**config.mk**
```make
export PLATFORM = asap7
export DESIGN_NAME = multiplicador_secuencial_4_bit_flat
export DESIGN_NICKNAME = d
export VERILOG_FILES = /design/src/rtl/multiplicador_secuencial_4_bit_pkg.sv /design/src/rtl/multiplicador_secuencial_4_bit_if.sv /design/src/rtl/multiplicador_secuencial_4_bit_etapa_suma_nb.sv /design/src/rtl/multiplicador_secuencial_4_bit.sv /design/src/flat_wrapper.sv
export SDC_FILE = /design/constraint.sdc
export NUM_CORES = 1
export LEC_CHECK = 0
export BUFFER_PORTS_ARGS = -buffer_cell BUFx2_ASAP7_75t_R
export CAP_MARGIN = 40
export CORE_ASPECT_RATIO = 0.6
export CORE_MARGIN = 1.5
export CORE_UTILIZATION = 35
export CORNER = TC
export DETAILED_ROUTE_END_ITERATION = 10
export MAX_ROUTING_LAYER = M5
export SLEW_MARGIN = 20
export SYNTH_ARGS = -nofsm -noshare
export SYNTH_HDL_FRONTEND = slang
export SYNTH_SLANG_ARGS = --single-unit
```
**constraint.sdc**
```tcl
# times in ps, capacitances in fF
create_clock -name clk -period 375 [get_ports clk]
set_input_delay 56.25 -clock clk [delete_from_list [all_inputs] [get_ports clk]]
set_output_delay 56.25 -clock clk [all_outputs]
set_load 2 [all_outputs]
```
**src/rtl/multiplicador_secuencial_4_bit_pkg.sv**
```systemverilog
`timescale 1ns/1ps
// Shared constants for the shift-and-add multiplier: FSM encodings and default width.
package multiplicador_secuencial_4_bit_pkg;

    localparam int N_DEF = 4;

    typedef enum logic [1:0] {
        ST_IDLE = 2'd0,
        ST_CALC = 2'd1,
        ST_DONE = 2'd2
    } state_t;

endpackage

```
**src/rtl/multiplicador_secuencial_4_bit_if.sv**
```systemverilog
`timescale 1ns/1ps
// Operand/product handshake bundle; master is the producer/consumer side, slave the multiplier.
interface multiplicador_secuencial_4_bit_if
    import multiplicador_secuencial_4_bit_pkg::*;
#(
    parameter int N = N_DEF
);
    logic           in_valid;
    logic           in_ready;
    logic [N-1:0]   a;
    logic [N-1:0]   b;
    logic           out_valid;
    logic           out_ready;
    logic [2*N-1:0] producto;

    modport master (
        output in_valid, a, b, out_ready,
        input  in_ready, out_valid, producto
    );

    modport slave (
        input  in_valid, a, b, out_ready,
        output in_ready, out_valid, producto
    );
endinterface

```
**src/rtl/multiplicador_secuencial_4_bit_etapa_suma_nb.sv**
```systemverilog
`timescale 1ns/1ps
// Combinational N-bit ripple-carry adder built from 1-bit full-adder cells.
module fa_1b (
    input  logic x,
    input  logic y,
    input  logic c_in,
    output logic s,
    output logic c_out
);
    assign s     = x ^ y ^ c_in;
    assign c_out = (x & y) | (c_in & (x ^ y));
endmodule

module etapa_suma_nb #(
    parameter int N = 4
) (
    input  logic [N-1:0] x,
    input  logic [N-1:0] y,
    input  logic         c_in,
    output logic [N-1:0] s,
    output logic         c_out
);
    logic [N:0] cy;

    assign cy[0] = c_in;

    for (genvar i = 0; i < N; i++) begin : g_bit
        fa_1b u_fa (
            .x     (x[i]),
            .y     (y[i]),
            .c_in  (cy[i]),
            .s     (s[i]),
            .c_out (cy[i+1])
        );
    end

    assign c_out = cy[N];
endmodule

```
**src/rtl/multiplicador_secuencial_4_bit.sv**
```systemverilog
`timescale 1ns/1ps
// Unsigned shift-and-add multiplier: one add+shift per cycle, product N cycles after accept.
// Holds the product in DONE until out_ready; new operands only accepted in IDLE.
module multiplicador_secuencial_4_bit
    import multiplicador_secuencial_4_bit_pkg::*;
#(
    parameter int N = N_DEF
) (
    input  logic clk,
    input  logic rst,
    multiplicador_secuencial_4_bit_if.slave bus
);
    localparam int CW = $clog2(N) + 1;

    state_t         state;
    state_t         state_nx;
    logic [N-1:0]   m;
    logic [N-1:0]   q;
    logic [N-1:0]   acc;
    logic [CW-1:0]  cnt;

    logic [N-1:0]   sum_y;
    logic [N-1:0]   sum_s;
    logic           sum_c;
    logic           last_step;

    logic           idle_ready;
    logic           done_valid;
    logic [2*N-1:0] prod_out;

    assign sum_y     = q[0] ? m : '0;
    assign last_step = (cnt == CW'(N - 1));

    etapa_suma_nb #(.N(N)) u_suma (
        .x     (acc),
        .y     (sum_y),
        .c_in  (1'b0),
        .s     (sum_s),
        .c_out (sum_c)
    );

    always_ff @(posedge clk) begin
        if (rst) state <= ST_IDLE;
        else     state <= state_nx;
    end

    always_comb begin
        state_nx   = state;
        idle_ready = 1'b0;
        done_valid = 1'b0;
        prod_out   = '0;
        case (state)
            ST_IDLE: begin
                idle_ready = 1'b1;
                if (bus.in_valid) state_nx = ST_CALC;
            end
            ST_CALC: begin
                if (last_step) state_nx = ST_DONE;
            end
            ST_DONE: begin
                done_valid = 1'b1;
                prod_out   = {acc, q};
                if (bus.out_ready) state_nx = ST_IDLE;
            end
            default: state_nx = ST_IDLE;
        endcase
    end

    // The step's carry lands in acc's MSB, so {acc,q} never overflows 2N bits.
    always_ff @(posedge clk) begin
        if (rst) begin
            m   <= '0;
            q   <= '0;
            acc <= '0;
            cnt <= '0;
        end else begin
            case (state)
                ST_IDLE: begin
                    if (bus.in_valid) begin
                        m   <= bus.a;
                        q   <= bus.b;
                        acc <= '0;
                        cnt <= '0;
                    end
                end
                ST_CALC: begin
                    acc <= {sum_c, sum_s[N-1:1]};
                    q   <= {sum_s[0], q[N-1:1]};
                    cnt <= cnt + CW'(1);
                end
                default: ;
            endcase
        end
    end

    assign bus.in_ready  = idle_ready;
    assign bus.out_valid = done_valid;
    assign bus.producto  = prod_out;
endmodule

```
**src/flat_wrapper.sv**
```systemverilog
// flat-port wrapper written by rule: the top's interface ports become plain ports
module multiplicador_secuencial_4_bit_flat import multiplicador_secuencial_4_bit_pkg::*;
#(
    parameter int N = N_DEF
)
  (clk, rst, bus_in_valid, bus_a, bus_b, bus_out_ready, bus_in_ready, bus_out_valid, bus_producto);
  multiplicador_secuencial_4_bit_if #(.N(N)) bus_i ();
  input  logic clk;
  input  logic rst;
  input wire logic [$bits(bus_i.in_valid)-1:0] bus_in_valid;
  input wire logic [$bits(bus_i.a)-1:0] bus_a;
  input wire logic [$bits(bus_i.b)-1:0] bus_b;
  input wire logic [$bits(bus_i.out_ready)-1:0] bus_out_ready;
  output wire logic [$bits(bus_i.in_ready)-1:0] bus_in_ready;
  output wire logic [$bits(bus_i.out_valid)-1:0] bus_out_valid;
  output wire logic [$bits(bus_i.producto)-1:0] bus_producto;
  assign bus_i.in_valid = bus_in_valid;
  assign bus_i.a = bus_a;
  assign bus_i.b = bus_b;
  assign bus_i.out_ready = bus_out_ready;
  assign bus_in_ready = bus_i.in_ready;
  assign bus_out_valid = bus_i.out_valid;
  assign bus_producto = bus_i.producto;
  multiplicador_secuencial_4_bit #(.N(N)) u_core (.clk(clk), .rst(rst), .bus(bus_i));
endmodule
```
# Word-level counts from Yosys, hierarchy flattened
# Cells that the tools add are included.
[totals]
reg_bits = 17
inputBits = 12
output_inout_bits = 10
wordCells = 48
[classes]
add_sub_neg = 1
eq_ne = 6
n_mux = 14
bitwise = 17
reduce_logical = 5
[ops]
columns = ["op", "n"]
rows = [
  ["$pmux W4 S2", 2],
  ["$mux W4", 3],
  ["$mux W8", 1],
  ["$and A1 B1 Y1", 7],
  ["$xor A1 B1 Y1", 7],
  ["$mux W2", 3],
  ["$pmux W2 S3", 1],
  ["$pmux W3 S2", 1],
  ["$ne A2 B2 Y1 const B", 2],
  ["$reduce_and A2 Y1", 2],
  ["$add A3 B1 Y3 const B", 1],
  ["$eq A3 B2 Y1 const B", 1],
  ["$mux W3", 1],
  ["$or A1 B1 Y1", 3],
  ["$reduce_and A3 Y1", 1],
  ["$eq A2 B1 Y1 const B", 1],
  ["$eq A2 B2 Y1 const B", 1],
  ["$logic_not A2 Y1", 1],
  ["$mux W1", 2],
  ["$ne A2 B1 Y1 const B", 1],
  ["$reduce_bool A2 Y1", 1],
]

# Longest topological paths before layout
# Gate-level depths: netlist (run 1).
[depth]
ltp_word = 9
ltp_mapped = 8
mapped_depth_nobuf = 7

# Hierarchy
# A second synthesis (run 1) with hierarchy kept.
[unflattened]
hier_cells = 109
area_unflattened_um2 = 14.026
[modules_own_cells]
columns = ["mod", "instances", "cells_each", "area_per_inst_um2", "seq_area_each_um2"]
rows = [
  ["multiplicador_secuencial_4_bit", 1, 97, 12.626, 4.957],
  ["fa_1b", 4, 3, 0.350, 0.000],
]

# Worst setup path after synthesis (run 1)
# OpenSTA, ideal clock, no wires.
[synth_timing]
path_kind = "reg-to-reg"
from = "register u_core.q[0]"
to = "register u_core.acc[2]"
setup_time_ps = 17.1
arrival_time_ps = 281.4
required_time_ps = 357.9
setup_slack_ps = 76.4
stages_incl_launch_ff = 9
n_path_buf = 1
period_less_slack_ps = 298.6
path_cell_list = "DFFHQNx1 > BUFx6f > OR3x1 > FAx1 > INVx1 > FAx1 > FAx1 > OAI22x1 > AND2x2"
[synth_via]
elab_chain_len = 8
word_cells_on_any_way = 13
classes_between = "2 x mux; 11 x bitwise"
[synth_rtl]
columns = ["item", "line", "text"]
rows = [
  ["from (decl)", "multiplicador_secuencial_4_bit.sv:18", "logic [N-1:0] q;"],
  ["from (signal assigned)", "multiplicador_secuencial_4_bit.sv:81", "q <= bus.b;"],
  ["from (signal assigned)", "multiplicador_secuencial_4_bit.sv:88", "q <= {sum_s[0], q[N-1:1]};"],
  ["$mux W4 (*)", "multiplicador_secuencial_4_bit.sv:31", "assign sum_y = q[0] ? m : '0;"],
  ["$and A1 B1 Y1 / $xor A1 B1 Y1 (equally long branches)", "multiplicador_secuencial_4_bit_etapa_suma_nb.sv:11", "assign c_out = (x & y) | (c_in & (x ^ y));"],
  ["$and A1 B1 Y1", "multiplicador_secuencial_4_bit_etapa_suma_nb.sv:11", ""],
  ["$or A1 B1 Y1", "multiplicador_secuencial_4_bit_etapa_suma_nb.sv:11", ""],
  ["$and A1 B1 Y1", "multiplicador_secuencial_4_bit_etapa_suma_nb.sv:11", ""],
  ["$or A1 B1 Y1", "multiplicador_secuencial_4_bit_etapa_suma_nb.sv:11", ""],
  ["$xor A1 B1 Y1 (*)", "multiplicador_secuencial_4_bit_etapa_suma_nb.sv:10", "assign s = x ^ y ^ c_in;"],
  ["$pmux W4 S2 (*)", "multiplicador_secuencial_4_bit.sv:77", "case (state)"],
  ["to (signal assigned)", "multiplicador_secuencial_4_bit.sv:87", "acc <= {sum_c, sum_s[N-1:1]};"],
  ["to (decl)", "multiplicador_secuencial_4_bit.sv:19", "logic [N-1:0] acc;"],
]
# Every way passes the cells marked *; elsewhere a longest branch is shown, timed or not.
# A chain may end at the register's enable or synchronous reset.

# Worst setup path in the final report (run 1)
# Ends and elaborated chain as after synthesis.

==> flow_summary.toml, run 1 <==
[status]
status = "completed"

[worst_hold_path]
hold_path_end = "u_core.cnt[2]"
holdPathStages = 2
hold_start = "rst"
hp-class = "in2reg"

[critical_path]
cp_max_fo = 7
path_cells = "OR3x1, FAx1, INVx1, FAx1, FAx1, OAI22x1, AND2x2"
reg2reg_depth = 7
end_kind = "register"
r2r_end = "u_core.acc[2]"
crit_slowest_cell = "DFFHQNx1"
reg2reg_from = "u_core.q[0]"
cp_slowest_stage_delay_ps = 80
criticalPathCategory = "reg2reg"
cp_common_cell = "FAx1"
r2r_slack_ps = 58
start_kind = "register"
critPathRequiredTime_ps = 410
cp.arrival_ps = 352

[pwr]
power_mw = 0.1042
pwr_density_cell_nw_per_um2 = 6803
power_leakage_nw = 12.67
vdd_drop_max_v = 0.001406

[layout]
mostFrequentLayoutCells = "BUFx2 (25), DFFHQNx1 (17), NAND2x1 (12)"
drive_above_1_share_pct = 40.52
final_common_cell = "BUFx2"
fill_cells = 199
syn_to_final_growth_pct = 16.02
nNetsFinal = 132
num_antenna_cells = 0

[routing]
drt_iter0_markers = 24
avgViaCountPerCell = 5.980
drt-m2-wl_um = 121
drcViolationCount = 0
dr_wl_m3_um = 93
wl_per_cell_um = 1.640
wl_m4_um = 17
firstDrtPassIters = 2
vias = 897
ant_nets = 0
finalWirelength_um = 246

[yosys]
synth-seq-cells = 17
synthCells = 97
yosysUniqueCellTypes = 24
netlist_area_um2 = 13.20
synth_compound_area_share_pct = 24.42
ys_seq_area_share_pct = 37.57
netlist_top_cells_area = "DFFHQNx1 (38%), NAND2x1 (8.0%), OA211x2 (6.2%)"
synthXorXnorAreaFrac_pct = 0
synth_top_area_cell = "DFFHQNx1"
syn_nets = 112
synth_comb_area_leader = "simple AND/OR/NAND/NOR gates"
synth_fa_ha_area_share_pct = 4.641
synth_top_area_share_pct = 37.57
avgSynthCellArea_um2 = 0.1360
ys_warn_count = 1
yosys.area_share.simple_pct = 24.86

[global_routing]
grt_pass1_wl_um = 408
grt_pass1_vias = 870
grt_usage_pct = 4.950
grt-ovfl-total = 0
grt_start_max_net_pins = 13

[floorplanning]
die_w_um = 10.93
rows = 17
core_um2 = 36.19
die-area_um2 = 84.74
die_h_um = 7.756
initial_core_util_pct = 36.46
pin_count = 22

[sta]
final_period_minus_worst_setup_slack_ps = 316.7
tns_ps = 0
fin_crit_sh_pct = 84.46
slew-limit-headroom_pct = 63.43
fin_worst_skew_ps = 3.730
worstMarginPinSlew_ps = 117.0
final_hold_viol_count = 0
fmaxAchievable_ghz = 3.157
setup_viol = 0
drv_slew = 0
rsz0062_at_grt = "false"

[clock_tree]
cts.repair.resized = 0
cts_tree = "done"
clock_sinks = 17
insertion_delay_ps = 45
cts_max_path_buffers = 2
cts-root-buf = "BUFx2"
cts_buffers = 3
postCtsSetupRepairBufs = 0
clkTransAtPathRegs_ps = 30
ctsHoldBuffers = 0
cts_max_level = 1

[placement]
gp_congestion = 0.5238
dpl.hpwl_um = 195
port_buffers = 21

[run]
cap_violations = 0
## metal layers
metal	up-vias	global-route usage, %	part of all wire (%)
M5	0	1.580	5.3
M7	-	-	0
M1	363	-	-
M2	487	9.143	49
M4	11	1.809	6.9
M3	36	6.160	38
M6	0	-	0
## power breakdown
part           switching [mW]  leakage (nW)  internal (mW)
combinational         0.00819          8.59        0.00767
clock                  0.0168         0.273         0.0109
sequential            0.00374          3.80         0.0568
total                  0.0287          12.7         0.0754
## synth_stat cells
master	instances
AND3x1	5
AND4x1	1
NAND2x1	12
BUFx6f	3
AND2x2	4
OAI21x1	3
NOR2x1	6
OA21x2	5
OR2x2	3
AOI21x1	2
INVx1	8
AOI221x1	3
AND2x4	1
BUFx2	2
OR3x1	3
NAND2x2	1
INVx3	1
DFFHQNx1	17
FAx1	3
OAI22x1	2
AO21x1	2
BUFx4f	1
OA211x2	7
AO32x1	2
## final cells by class
type | count | area (µm²) | area share (%)
multi-input cells | 65 | 7.115 | 46.48
flip-flops and latches | 17 | 4.957 | 32.38
repair buffers | 21 | 1.531 | 10.00
well taps | 34 | 0.9914 | 6.476
inverters | 9 | 0.4228 | 2.762
clock buffers | 4 | 0.2916 | 1.905
## state kept, by name, summed over array words and instances, names as in the netlist
name and cells:
u_core.state 2, u_core.acc 4, u_core.m 4, u_core.q 4
u_core.cnt 3
## stage by stage
step | util [%] | instances | area [µm²] | worst slack [ps] | hold slack, ps
finish | 42.30 | 150 | 15.31 | 58.26 | 26.62
CTS | 42.30 | 150 | 15.31 | 54.67 | 26.47
global placement | 41.50 | 146 | 15.02 | 60.07 | 68.09
floorplan | - | 97 | 13.19 | 76.40 | 64.22
global route | 42.30 | 150 | 15.31 | 46.46 | 25.91
detailed placement | 41.50 | 146 | 15.02 | 54.45 | 66.76
## critical path: cells and delay by family, from the launching register on
family	cells	cell delay, ps
buffers and inverters	1	18
AOI/OAI and AO/OA	1	21
and+or+nand+nor	2	69
DFF	1	80
adders and majority gates	3	118
## worst max path at each step
stage                      startpoint             to  slack [ps]
after detailed placement  u_core.q[0]  u_core.acc[2]          54
after global routing      u_core.q[0]  u_core.acc[2]          46
after global placement    u_core.q[0]  u_core.acc[2]          60
after floorplan           u_core.q[0]  u_core.acc[2]          76
after CTS                 u_core.q[0]  u_core.acc[2]          55
final                     u_core.q[0]  u_core.acc[2]          58
## kinds of logic after synthesis
group,Yosys count
buf+inv,15
flops,17
simple gates,36
fa+ha+maj,3
compound gates,26
(Power assumes the default switching activity.)
==> run 2: changes to the inputs <==
==> constraint.sdc (replaced) <==
# times in ps, capacitances in fF
create_clock -name clk -period 280 [get_ports clk]
set_input_delay 42 -clock clk [delete_from_list [all_inputs] [get_ports clk]]
set_output_delay 42 -clock clk [all_outputs]
set_load 2 [all_outputs]
==> flow_summary.toml, run 2 (synthesis results as in run 1) <==
[clock_tree]
cts_max_path_buffers = 2
clkTransAtPathRegs_ps = 33
cts-root-buf = "BUFx2"
cts_buffers = 3
clock_sinks = 17
ctsHoldBuffers = 0
insertion_delay_ps = 46
cts_tree = "done"
cts_max_level = 1

[placement]
place_area_um2 = 15.63
dpl.hpwl_um = 197.5
port_buffers = 21
gp_congestion = 0.5196

[floorplanning]
pin_count = 22
rows = 17
core_um2 = 36.19
die-area_um2 = 84.74
die_w_um = 10.93
initial_core_util_pct = 36.46
die_h_um = 7.756

[routing]
drt_iter0_markers = 21
avgViaCountPerCell = 5.767
drcViolationCount = 0
topRoutingLayerUsed = "M5"
vias = 917
ant_nets = 0
wl_m4_um = 18
dr_wl_m3_um = 96
firstDrtPassIters = 2
drt-m2-wl_um = 119
finalWirelength_um = 246
wl_per_cell_um = 1.547

[sta]
fin_crit_sh_pct = 103.6
final_hold_viol_count = 0
post-route-worst-setup-slack_ps = -9.942
slew-limit-headroom_pct = 63.85
drv_slew = 0
worstMarginPinSlew_ps = 115.7
final_period_minus_worst_setup_slack_ps = 289.9
fmaxAchievable_ghz = 3.449
rsz0062_at_grt = "true"
fin_worst_skew_ps = 4.949
setup_viol = 1

[critical_path]
crit_family = "adder cells"
critPathRequiredTime_ps = 313
cp_slowest_stage_delay_ps = 67
path_cells = "OR3x1, FAx1, INVx1, FAx1, FAx1, OAI22x1, AND2x2"
end_kind = "register"
start_kind = "register"
cp_max_fo = 4
crit_slowest_cell = "DFFHQNx1"
cp.arrival_ps = 323
criticalPathCategory = "reg2reg"
worst-path-buf-inv = 1
cp_common_cell = "FAx1"

[pwr]
power_mw = 0.1554
seq_power_share_pct = 51.3
clkPwrFrac_pct = 31.6
p_comb_share_pct = 17.1
vdd_drop_max_v = 0.002489
power_leakage_nw = 14.35
p_int_mw = 0.1153
p_switching_mw = 0.04004
switching_share_pct = 25.77
pwr_density_cell_nw_per_um2 = 9539

[global_routing]
grt-ovfl-total = 0
grt_start_max_net_pins = 13
grt_pass1_vias = 879
grt_pass1_wl_um = 405
grt_usage_pct = 4.860

[layout]
drive_above_1_share_pct = 45.60
reg_top3 = "u_core.acc (4), u_core.m (4), u_core.q (4)"
nNetsFinal = 141
num_antenna_cells = 0
syn_to_final_growth_pct = 23.42
final_common_cell = "BUFx2"
post-route-cell-area_um2 = 16.29
mostFrequentLayoutCells = "BUFx2 (24), DFFHQNx1 (17), NAND2x1 (11)"

[worst_hold_path]
hp-class = "in2reg"

[status]
status = "finished, violations left"
failed_checks = "setup timing"

[run]
cap_violations = 0
==> run 2: changes by cell type in the layout (fill, tap and decap cells not counted) <==
cell     delta
BUFx3       +9
BUFx2       -1
NAND2x2     +1
BUFx10      +1
NAND2x1     -1
==> run 2: timing repair <==
action,CTS,global route
pin swaps,2,0
gates cloned,0,0
setup buffers,2,0
endpoints found under the setup margin,1,3
resized for setup,0,1
==> run 2: per-layer routing <==
metal	GRT usage (%)	vias to the layer above
M1	-	380
M2	9.412	494
M3	5.971	34
M4	1.577	9
M5	1.325	0
M6	-	0
M7	-	-
==> run 2: cell type report <==
cell class | instances | area [µm²]
Fill cell | 201 | 19.90
Multi-Input combinational cell | 65 | 7.173
Sequential cell | 17 | 4.957
Timing Repair Buffer | 30 | 2.318
Tap cell | 34 | 0.9914
Clock buffer | 4 | 0.4228
Inverter | 9 | 0.4228
==> run 2: path summary, 6_finish.rpt <==
kind	startpoint	to	slack, ps	cells after the start
max reg2reg	u_core.q[0]	u_core.acc[2]	-10	7
min reg2reg	u_core.q[1]	u_core.q[1]	68	1
min	rst	u_core.state[1]	12	2
max	u_core.q[0]	u_core.acc[2]	-10	7
==> run 2: worst register-to-register path, stage by stage (launching register included) <==
cell	delay, ps
DFFHQNx1	67
OR3x1	40
FAx1	23
INVx1	17
FAx1	30
FAx1	56
OAI22x1	19
AND2x2	26
==> run 2: power by group through the flow <==
stage / Clock [mW] / Combinational (mW) / Sequential (mW)
floorplan: 0 / 0.0202 / 0.0823
detailed placement: 0 / 0.0254 / 0.0827
global route: 0.0517 / 0.0279 / 0.0799
CTS: 0.0496 / 0.0266 / 0.0796
global placement: 0 / 0.0253 / 0.0827
finish: 0.0491 / 0.0266 / 0.0796
==> run 2: metrics by stage <==
stage | setup slack (ps) | TNS [ps] | util, % | hold WS, ps | instances
2_1_floorplan | -14.10 | -14.10 | - | 54.29 | 97
3_3_place_gp | -12.92 | -12.92 | 43.19 | 66.35 | 153
3_5_place_dp | -18.47 | -18.47 | 43.19 | 67.07 | 153
4_1_cts | -10.15 | -10.15 | 44.84 | 12.75 | 159
5_1_grt | -24.01 | -24.01 | 45.00 | 11.06 | 159
6_report | -9.942 | -9.942 | 45.00 | 12.44 | 159
==> run 3: changes to the inputs <==
--- a/config.mk
+++ b/config.mk
@@ -13,6 +13,7 @@
 export CORNER = TC
 export DETAILED_ROUTE_END_ITERATION = 10
 export MAX_ROUTING_LAYER = M5
+export SKIP_LAST_GASP = 1
 export SLEW_MARGIN = 20
 export SYNTH_ARGS = -nofsm -noshare
 export SYNTH_HDL_FRONTEND = slang
==> constraint.sdc (replaced) <==
# times in ps, capacitances in fF
create_clock -name clk -period 300 [get_ports clk]
set_input_delay 60 -clock clk [delete_from_list [all_inputs] [get_ports clk]]
set_output_delay 60 -clock clk [all_outputs]
set_load 2 [all_outputs]
==> flow_summary.toml, run 3 (synthesis results as in run 1) <==
[status]
status = "completed"

[critical_path]
end_kind = "register"
cp.arrival_ps = 327
criticalPathCategory = "reg2reg"
start_kind = "register"
critPathRequiredTime_ps = 334
cp_max_fo = 4

[pwr]
vdd_drop_max_v = 0.001965
power_leakage_nw = 13.50
p_comb_share_pct = 16.9
pwr_density_cell_nw_per_um2 = 8323
seq_power_share_pct = 57.2
switching_share_pct = 27.12
p_int_mw = 0.09550
clkPwrFrac_pct = 26.0
p_switching_mw = 0.03554

[placement]
place_area_um2 = 15.45
dp_cells = 151
port_buffers = 21
gp_congestion = 0.5176
post-place-ws_ps = 0.7309
dpl.hpwl_um = 202

[worst_hold_path]
hp-class = "in2reg"

[layout]
syn_to_final_growth_pct = 19.34
utilization_pct = 43.51
post-route-cell-area_um2 = 15.75
reg_top3 = "u_core.acc (4), u_core.m (4), u_core.q (4)"
drive_above_1_share_pct = 42.98
mostFrequentLayoutCells = "BUFx2 (25), DFFHQNx1 (17), NAND2x1 (12)"
nNetsFinal = 137
final_common_cell = "BUFx2"
num_antenna_cells = 0
fin_cells = 155

[floorplanning]
rows = 17
die_h_um = 7.756
die-area_um2 = 84.74
core_um2 = 36.19
die_w_um = 10.93
initial_core_util_pct = 36.46
pin_count = 22

[global_routing]
grt-ovfl-total = 0
grt_usage_pct = 5.276
m3_usage_pct = 6.274
grt_pass1_vias = 904
grt_pass1_wl_um = 442
grt.busiest_layer = "M2"
grt_start_max_net_pins = 13
grt_util_m2_pct = 10.83
m4_usage_pct = 1.438

[clock_tree]
cts_max_path_buffers = 2
insertion_delay_ps = 44
cts.repair.resized = 0
clock_sinks = 17
ctsHoldBuffers = 0
cts_max_level = 1
clkTransAtPathRegs_ps = 29
postCtsSetupRepairBufs = 0
cts_tree = "done"
cts_buffers = 3
cts-root-buf = "BUFx2"

[routing]
drt_iter0_markers = 9
finalWirelength_um = 249
wl_per_cell_um = 1.606
avgViaCountPerCell = 5.852
ant_nets = 0
drcViolationCount = 0
firstDrtPassIters = 2
vias = 907

[sta]
fmaxAchievable_ghz = 3.416
fin_crit_sh_pct = 97.59
fin_worst_skew_ps = 3.412
drv_slew = 0
setup_viol = 0
final_hold_viol_count = 0
post-route-worst-setup-slack_ps = 7.237
worstMarginPinSlew_ps = 110.8
slew-limit-headroom_pct = 65.38
rsz0062_at_grt = "true"
final_period_minus_worst_setup_slack_ps = 292.8

[run]
cap_violations = 0
-- run 3: final cells by class --
cell class	count	area (µm²)
Sequential cell	17	4.957
Fill cell	190	20.44
Inverter	9	0.4228
Timing Repair Buffer	26	1.968
Clock buffer	4	0.2916
Tap cell	34	0.9914
Multi-Input combinational cell	65	7.115
-- run 3: final timing paths --
path	slack, ps	cells after the start	to	start
setup reg to reg	7	7	u_core.acc[2]	u_core.q[0]
hold reg to reg	67	1	u_core.q[1]	u_core.q[1]
hold / removal	32	2	u_core.cnt[2]	rst
setup / recovery	7	7	u_core.acc[2]	u_core.q[0]
-- run 3: power by group through the flow --
stage	sequential (mW)	clock (mW)	combinational, mW
final	0.0750	0.0340	0.0221
after global routing	0.0752	0.0365	0.0234
after CTS	0.0750	0.0345	0.0223
after detailed placement	0.0778	0	0.0222
after global placement	0.0778	0	0.0221
after floorplan	0.0768	0	0.0188
-- run 3: stage by stage --
step	hold slack, ps	power, mW	TNS [ps]
3_5_place_dp	67.63	0.1000	0
2_1_floorplan	64.22	0.09568	0
4_1_cts	31.09	0.1318	0
6_report	31.64	0.1311	0
5_1_grt	31.28	0.1351	-9.181
3_3_place_gp	67.98	0.09988	0
-- run 3: layer usage --
layer  part of all wire [%]  vias up  routed length, µm
M1                        -      372                  -
M2                       50      482                124
M3                       39       44                 97
M4                      6.4        9                 16
M5                      4.4        0                 11
M6                        0        0                  0
M7                        0        -                  0
-- run 3: critical path, stage by stage (launching register included) --
cell      delay [ps]
DFFHQNx1          64
OR3x1             41
FAx1              24
INVx1             17
FAx1              32
FAx1              59
OAI22x1           21
AND2x2            24
